## src/rtl/parser_dma_ctrl.sv

```systemverilog
// Descriptor-driven DMA read controller streaming packet words to packet_parser.
// Define PARSER_DMA_LAST_EN to add the pkt_last end-of-packet marker output.
module parser_dma_ctrl #(
  parameter int WIDTH      = 32,
  parameter int ADDR_W     = 16,
  parameter int LEN_W      = 8,
  parameter int DESC_DEPTH = 4
) (
  input  logic              clk,
  input  logic              rst,
  input  logic [ADDR_W-1:0] desc_addr,
  input  logic [LEN_W-1:0]  desc_len,
  input  logic              desc_valid,
  output logic              desc_ready,
  output logic              mem_rd_en,
  output logic [ADDR_W-1:0] mem_rd_addr,
  input  logic [WIDTH-1:0]  mem_rd_data,
  output logic [WIDTH-1:0]  pkt_data,
  output logic              pkt_valid,
  input  logic              pkt_ready,
`ifdef PARSER_DMA_LAST_EN
  output logic              pkt_last,
`endif
  output logic              busy,
  output logic              pkt_done,
  output logic [15:0]       pkt_count,
  output logic              err_zero_len
);

  // state | meaning
  // IDLE  | no packet active, waiting for a queued descriptor
  // LOAD  | dequeue head descriptor into cur_addr/remaining
  // FETCH | issue reads while credit allows, counting remaining down
  // DRAIN | all reads issued, waiting for the final word handshake
  typedef enum logic [1:0] {IDLE, LOAD, FETCH, DRAIN} state_t;

  localparam int QP_W = $clog2(DESC_DEPTH);
  localparam logic [QP_W:0]       Q_FULL   = DESC_DEPTH[QP_W:0];
  localparam logic [LEN_W-1:0]    LEN_ONE  = LEN_W'(1);
  localparam logic [ADDR_W-1:0]   ADDR_ONE = ADDR_W'(1);

  state_t state, state_nxt;

  logic [ADDR_W-1:0] q_addr [DESC_DEPTH];
  logic [LEN_W-1:0]  q_len  [DESC_DEPTH];
  logic [QP_W-1:0]   q_wr, q_rd;
  logic [QP_W:0]     q_cnt, q_cnt_nxt;
  logic              q_push, q_pop;

  logic [WIDTH-1:0]  ob_data [2];
  logic              ob_wr, ob_rd;
  logic [1:0]        ob_cnt;
  logic              rd_inflight;
  logic [2:0]        words_used;
  logic              pop;

  logic [ADDR_W-1:0] cur_addr;
  logic [LEN_W-1:0]  remaining;

  assign q_push    = desc_valid && desc_ready;
  assign q_pop     = (state == LOAD);
  assign q_cnt_nxt = q_cnt + {{QP_W{1'b0}}, q_push} - {{QP_W{1'b0}}, q_pop};

  always_ff @(posedge clk) begin
    if (rst) begin
      q_wr       <= '0;
      q_rd       <= '0;
      q_cnt      <= '0;
      desc_ready <= 1'b0;
    end else begin
      if (q_push) q_wr <= q_wr + 1'b1;
      if (q_pop)  q_rd <= q_rd + 1'b1;
      q_cnt      <= q_cnt_nxt;
      desc_ready <= (q_cnt_nxt != Q_FULL);
    end
  end

  always_ff @(posedge clk) begin
    if (q_push) begin
      q_addr[q_wr] <= desc_addr;
      q_len[q_wr]  <= desc_len;
    end
  end

  // The word returning from memory counts as buffered in its arrival cycle,
  // so it is presented immediately and stored only if not taken.
  assign words_used  = {1'b0, ob_cnt} + {2'b00, rd_inflight};
  assign pkt_valid   = !rst && ((ob_cnt != 2'd0) || rd_inflight);
  assign pkt_data    = (ob_cnt != 2'd0) ? ob_data[ob_rd] :
                       (rd_inflight ? mem_rd_data : '0);
  assign pop         = pkt_valid && pkt_ready;
  assign mem_rd_en   = !rst && (state == FETCH) && (words_used < 3'd2);
  assign mem_rd_addr = cur_addr;
  assign busy        = (state != IDLE) || (q_cnt != '0);

`ifdef PARSER_DMA_LAST_EN
  logic ob_last [2];
  logic rd_last;
  assign pkt_last = pkt_valid && ((ob_cnt != 2'd0) ? ob_last[ob_rd] : rd_last);
`endif

  always_ff @(posedge clk) begin
    if (rst) begin
      ob_wr       <= 1'b0;
      ob_rd       <= 1'b0;
      ob_cnt      <= 2'd0;
      rd_inflight <= 1'b0;
`ifdef PARSER_DMA_LAST_EN
      rd_last     <= 1'b0;
`endif
    end else begin
      if (rd_inflight) ob_wr <= ~ob_wr;
      if (pop)         ob_rd <= ~ob_rd;
      ob_cnt      <= ob_cnt + {1'b0, rd_inflight} - {1'b0, pop};
      rd_inflight <= mem_rd_en;
`ifdef PARSER_DMA_LAST_EN
      rd_last     <= mem_rd_en && (remaining == LEN_ONE);
`endif
    end
  end

  always_ff @(posedge clk) begin
    if (rd_inflight) begin
      ob_data[ob_wr] <= mem_rd_data;
`ifdef PARSER_DMA_LAST_EN
      ob_last[ob_wr] <= rd_last;
`endif
    end
  end

  always_comb begin
    state_nxt = state;
    pkt_done  = 1'b0;
    case (state)
      IDLE:  if (q_cnt != '0) state_nxt = LOAD;
      LOAD:  state_nxt = (q_len[q_rd] == '0) ? IDLE : FETCH;
      FETCH: if (mem_rd_en && (remaining == LEN_ONE)) state_nxt = DRAIN;
      DRAIN: begin
        // only this packet's words can be in the pipeline here
        if (pop && (words_used == 3'd1)) begin
          pkt_done  = 1'b1;
          state_nxt = IDLE;
        end
      end
      default: state_nxt = IDLE;
    endcase
  end

  always_ff @(posedge clk) begin
    if (rst) begin
      state        <= IDLE;
      cur_addr     <= '0;
      remaining    <= '0;
      pkt_count    <= 16'd0;
      err_zero_len <= 1'b0;
    end else begin
      state <= state_nxt;
      if (state == LOAD) begin
        cur_addr  <= q_addr[q_rd];
        remaining <= q_len[q_rd];
        if (q_len[q_rd] == '0) err_zero_len <= 1'b1;
      end else if (mem_rd_en) begin
        cur_addr  <= cur_addr + ADDR_ONE;
        remaining <= remaining - LEN_ONE;
      end
      if (pkt_done) pkt_count <= pkt_count + 16'd1;
    end
  end

endmodule
```

## config.mk

```make
export PLATFORM = asap7
export DESIGN_NAME = parser_dma_ctrl
export DESIGN_NICKNAME = d
export VERILOG_FILES = /design/src/rtl/parser_dma_ctrl.sv
export SDC_FILE = /design/constraint.sdc
export NUM_CORES = 1
export LEC_CHECK = 0
export ABC_CLOCK_PERIOD_IN_PS = 860
export BUFFER_PORTS_ARGS = -buffer_cell BUFx2_ASAP7_75t_R
export CORE_MARGIN = 2
export CORE_UTILIZATION = 44
export CORNER = WC
export CTS_CLUSTER_SIZE = 16
export DETAILED_ROUTE_END_ITERATION = 10
export PLACE_DENSITY_LB_ADDON = 0.2
export SLEW_MARGIN = 20
export SYNTH_ARGS = -nofsm -noshare
export SYNTH_HDL_FRONTEND = slang
export SYNTH_SLANG_ARGS = --single-unit
```

## constraint.sdc

```tcl
# times in ps, capacitances in fF
create_clock -name clk -period 860 [get_ports clk]
set_input_delay 0 -clock clk [delete_from_list [all_inputs] [get_ports clk]]
set_output_delay 0 -clock clk [all_outputs]
set_load 1 [all_outputs]
```

==> results.ini <==
[setup_path]
r2r-end=mem_rd_addr[4]$_SDFFE_PP0P_
cp_slowest_cell=DFFHQNx3
critical-path-max-stage-delay_ps=173
r2r_setup_slack_ps=279
path_cells=BUFx2 > NOR2x1 > AO21x1 > AO21x1 > BUFx2
worstReg2RegStart=ob_cnt[0]$_SDFF_PP0_
cp_max_fo=36
crit_type=reg -> out
required_ps=860
start_kind=flop
arrival_ps=632
critPathCaptureType=output port
reg2reg_depth=6

[cts]
cts.path.max_buffers=3
htreeDepth=1
cts-resized-gates=0
root_buffer=BUFx4
cts_buffers=29
clk_pin_slew_ps=23
insertion_delay_ps=150
cts_sinks=219
postCtsSetupBuffers=0
cts_tree=done

[power_and_ir_drop]
switching_share=0.302
power.leakage_nw=2460
p_per_area_nw_per_um2=5930
p_int_mw=0.801
ir_drop_v=0.00148
pwr-share-seq=0.433
switchingPower_mw=0.347
clkPwrFrac=0.176
pwr-share-comb=0.391

[logic_synthesis]
synth-main-ff-cell=DFFHQNx1
ys_top_cells_by_area=DFFHQNx1 42%, AO21x1 13%, NOR2x1 10%, NAND2x1 4.5%, OA211x2 4.4%
netlist.area_leader.share=0.419
ys_seq_area_frac=0.419
synth.distinct_cells=37
synth_top_area_cell=DFFHQNx1
synth.net_count=1297
netlist_instances=1236
yosys_warnings=1
ys_seq_elements=219
async_reset_ff_frac=0
avgSynthCellArea_um2=0.123
synth_area_um2=152

[worst_hold_path]
hold_depth=7
holdCritStartpoint=rst
hold_path.class=in -> reg
hold_path_end=mem_rd_addr[10]$_SDFFE_PP0P_

[routing]
wirelength_um=3520
drt_iter0_drc=254
first_pass_iters=3
ant_nets=0
routed_via_density=6.55
via_count=11981
post-route-drc-count=0
drt-wirelength-per-cell_um=1.92

[layout]
n_fill_cell=1809
nets=1733
final_cell_mix=495 x BUFx2, 219 x AO21x1, 217 x DFFHQNx1
mostFrequentLayoutCell=BUFx2
antenna_cells=0
post-route-util=0.570
drive_gt1_frac=0.428
area_delta_synth_final_pct=27.2

[global_routing]
grt_pass1_vias=11008
overflow=0
grt_max_degree=65
grt_usage=0.0796
grt_pass1_wl_um=5460

[timing]
clock_skew_ps=14.7
setup_tns_ps=0
hold_violations=0
slew_headroom=0.295
slew_violations=0
timing.fmax_mhz=1580
tightest_slew_ps=226
fin_crit_ps=632
finalSetupViolCount=0
post-route-period-util=0.735
setup_ws_ps=228
rsz0062_at_grt=false

[floorplanning]
start_util=0.448
die_w_um=22.6
dieArea_um2=511
io_pins=130
core_area_um2=340
die_y_um=22.6
rows=68

[placement]
post-place-ws_ps=283
io_buffers=129
place_congestion=0.542
hpwlAfterDp_um=2100

[outcome]
status=finished clean

[job]
drv_cap=0

## stage by stage
stage	area (µm²)	total power, mW	hold WS (ps)	std cells
global route	194	1.20	7.21	1829
detailed placement	160	0.898	43.0	1423
floorplan	152	0.847	12.7	1236
global placement	160	0.897	42.5	1423
finish	194	1.15	15.6	1829
CTS	189	1.14	-114	1772
## power by group through the flow
| stage | logic (mW) | registers, mW | clock network [mW] |
|---|---|---|---|
| global placement | 0.390 | 0.506 | 0 |
| floorplan | 0.352 | 0.494 | 0 |
| detailed placement | 0.392 | 0.506 | 0 |
| CTS | 0.438 | 0.498 | 0.205 |
| finish | 0.450 | 0.498 | 0.202 |
| global route | 0.476 | 0.505 | 0.215 |
## per-layer routing
metal  wire, µm  track usage  vias to the layer above  share of wire
M7            0            0                        -              0
M6            0            0                        0              0
M5          130       0.0188                        0          0.037
M4          286       0.0199                      109          0.081
M3         1630        0.160                      539           0.46
M2         1460        0.187                     6360           0.42
M1            -            -                     4973              -
## repair_timing
| action | 4_1_cts | 5_1_grt |
|---|---|---|
| endpoints found under the setup margin | 0 | 0 |
| hold buffers | 297 | 53 |
| endpoints found under the hold margin | 182 | 44 |
## critical path: cells and delay by family (launching register included)
kind                   cells  cell delay [ps]
flip-flops                 1              173
AO/OA/AOI/OAI              2               75
buffers and inverters      2              179
AND/OR/NAND/NOR            1               43
## synthesized netlist by cell type, drive strengths merged (6+ instances only)
cell type,number
AND2,24
AND3,54
AND4,11
AO21,219
AOI21,11
BUF,92
DFFHQN,219
INV,126
NAND2,78
NOR2,182
OA21,50
OA211,58
OAI21,15
OR2,14
OR3,31
OR4,12
OR5,6
XNOR2,15
## registers in the layout, summed over array words and instances, names as in the netlist, named ones only
signal        flops
ob_data          64
q_addr           64
q_len            32
mem_rd_addr      16
pkt_count        16
remaining         8
q_cnt             3
ob_cnt            2
q_rd              2
q_wr              2
state             2
desc_ready        1
err_zero_len      1
ob_rd             1
ob_wr             1
rd_inflight       1
## kinds of logic after synthesis
logic type	Yosys count	synth area share
compound gates	362	0.233
xor+xnor	18	0.0190
fa+ha+maj	1	0.00134
buf+inv	218	0.0821
flops	219	0.419
simple gates	418	0.246
## area by class of cell
| type | instances | area (µm²) | share of cell area |
|---|---|---|---|
| sequential | 219 | 63.9 | 0.330 |
| clock buffer | 50 | 7.00 | 0.0361 |
| inverter | 126 | 5.55 | 0.0286 |
| tap | 136 | 3.97 | 0.0205 |
| multi-input combinational | 799 | 76.1 | 0.392 |
| timing repair buffer | 497 | 37.2 | 0.192 |
| clock inverter | 2 | 0.190 | 0.000977 |
## how the worst max path moves through the flow
stage                     depth (start not counted)                           end                  start
final                                             5                  pkt_data[18]                   flop
after global routing                              5                  pkt_data[16]                   flop
after CTS                                         5                  pkt_data[16]                   flop
after detailed placement                          6  mem_rd_addr[11]$_SDFFE_PP0P_   ob_cnt[0]$_SDFF_PP0_
after global placement                            6  mem_rd_addr[11]$_SDFFE_PP0P_   ob_cnt[0]$_SDFF_PP0_
after floorplan                                   9         desc_ready$_SDFF_PP0_  state[0]$_SDFFE_PP0P_
Note: power is estimated with default switching activity, not from simulation.
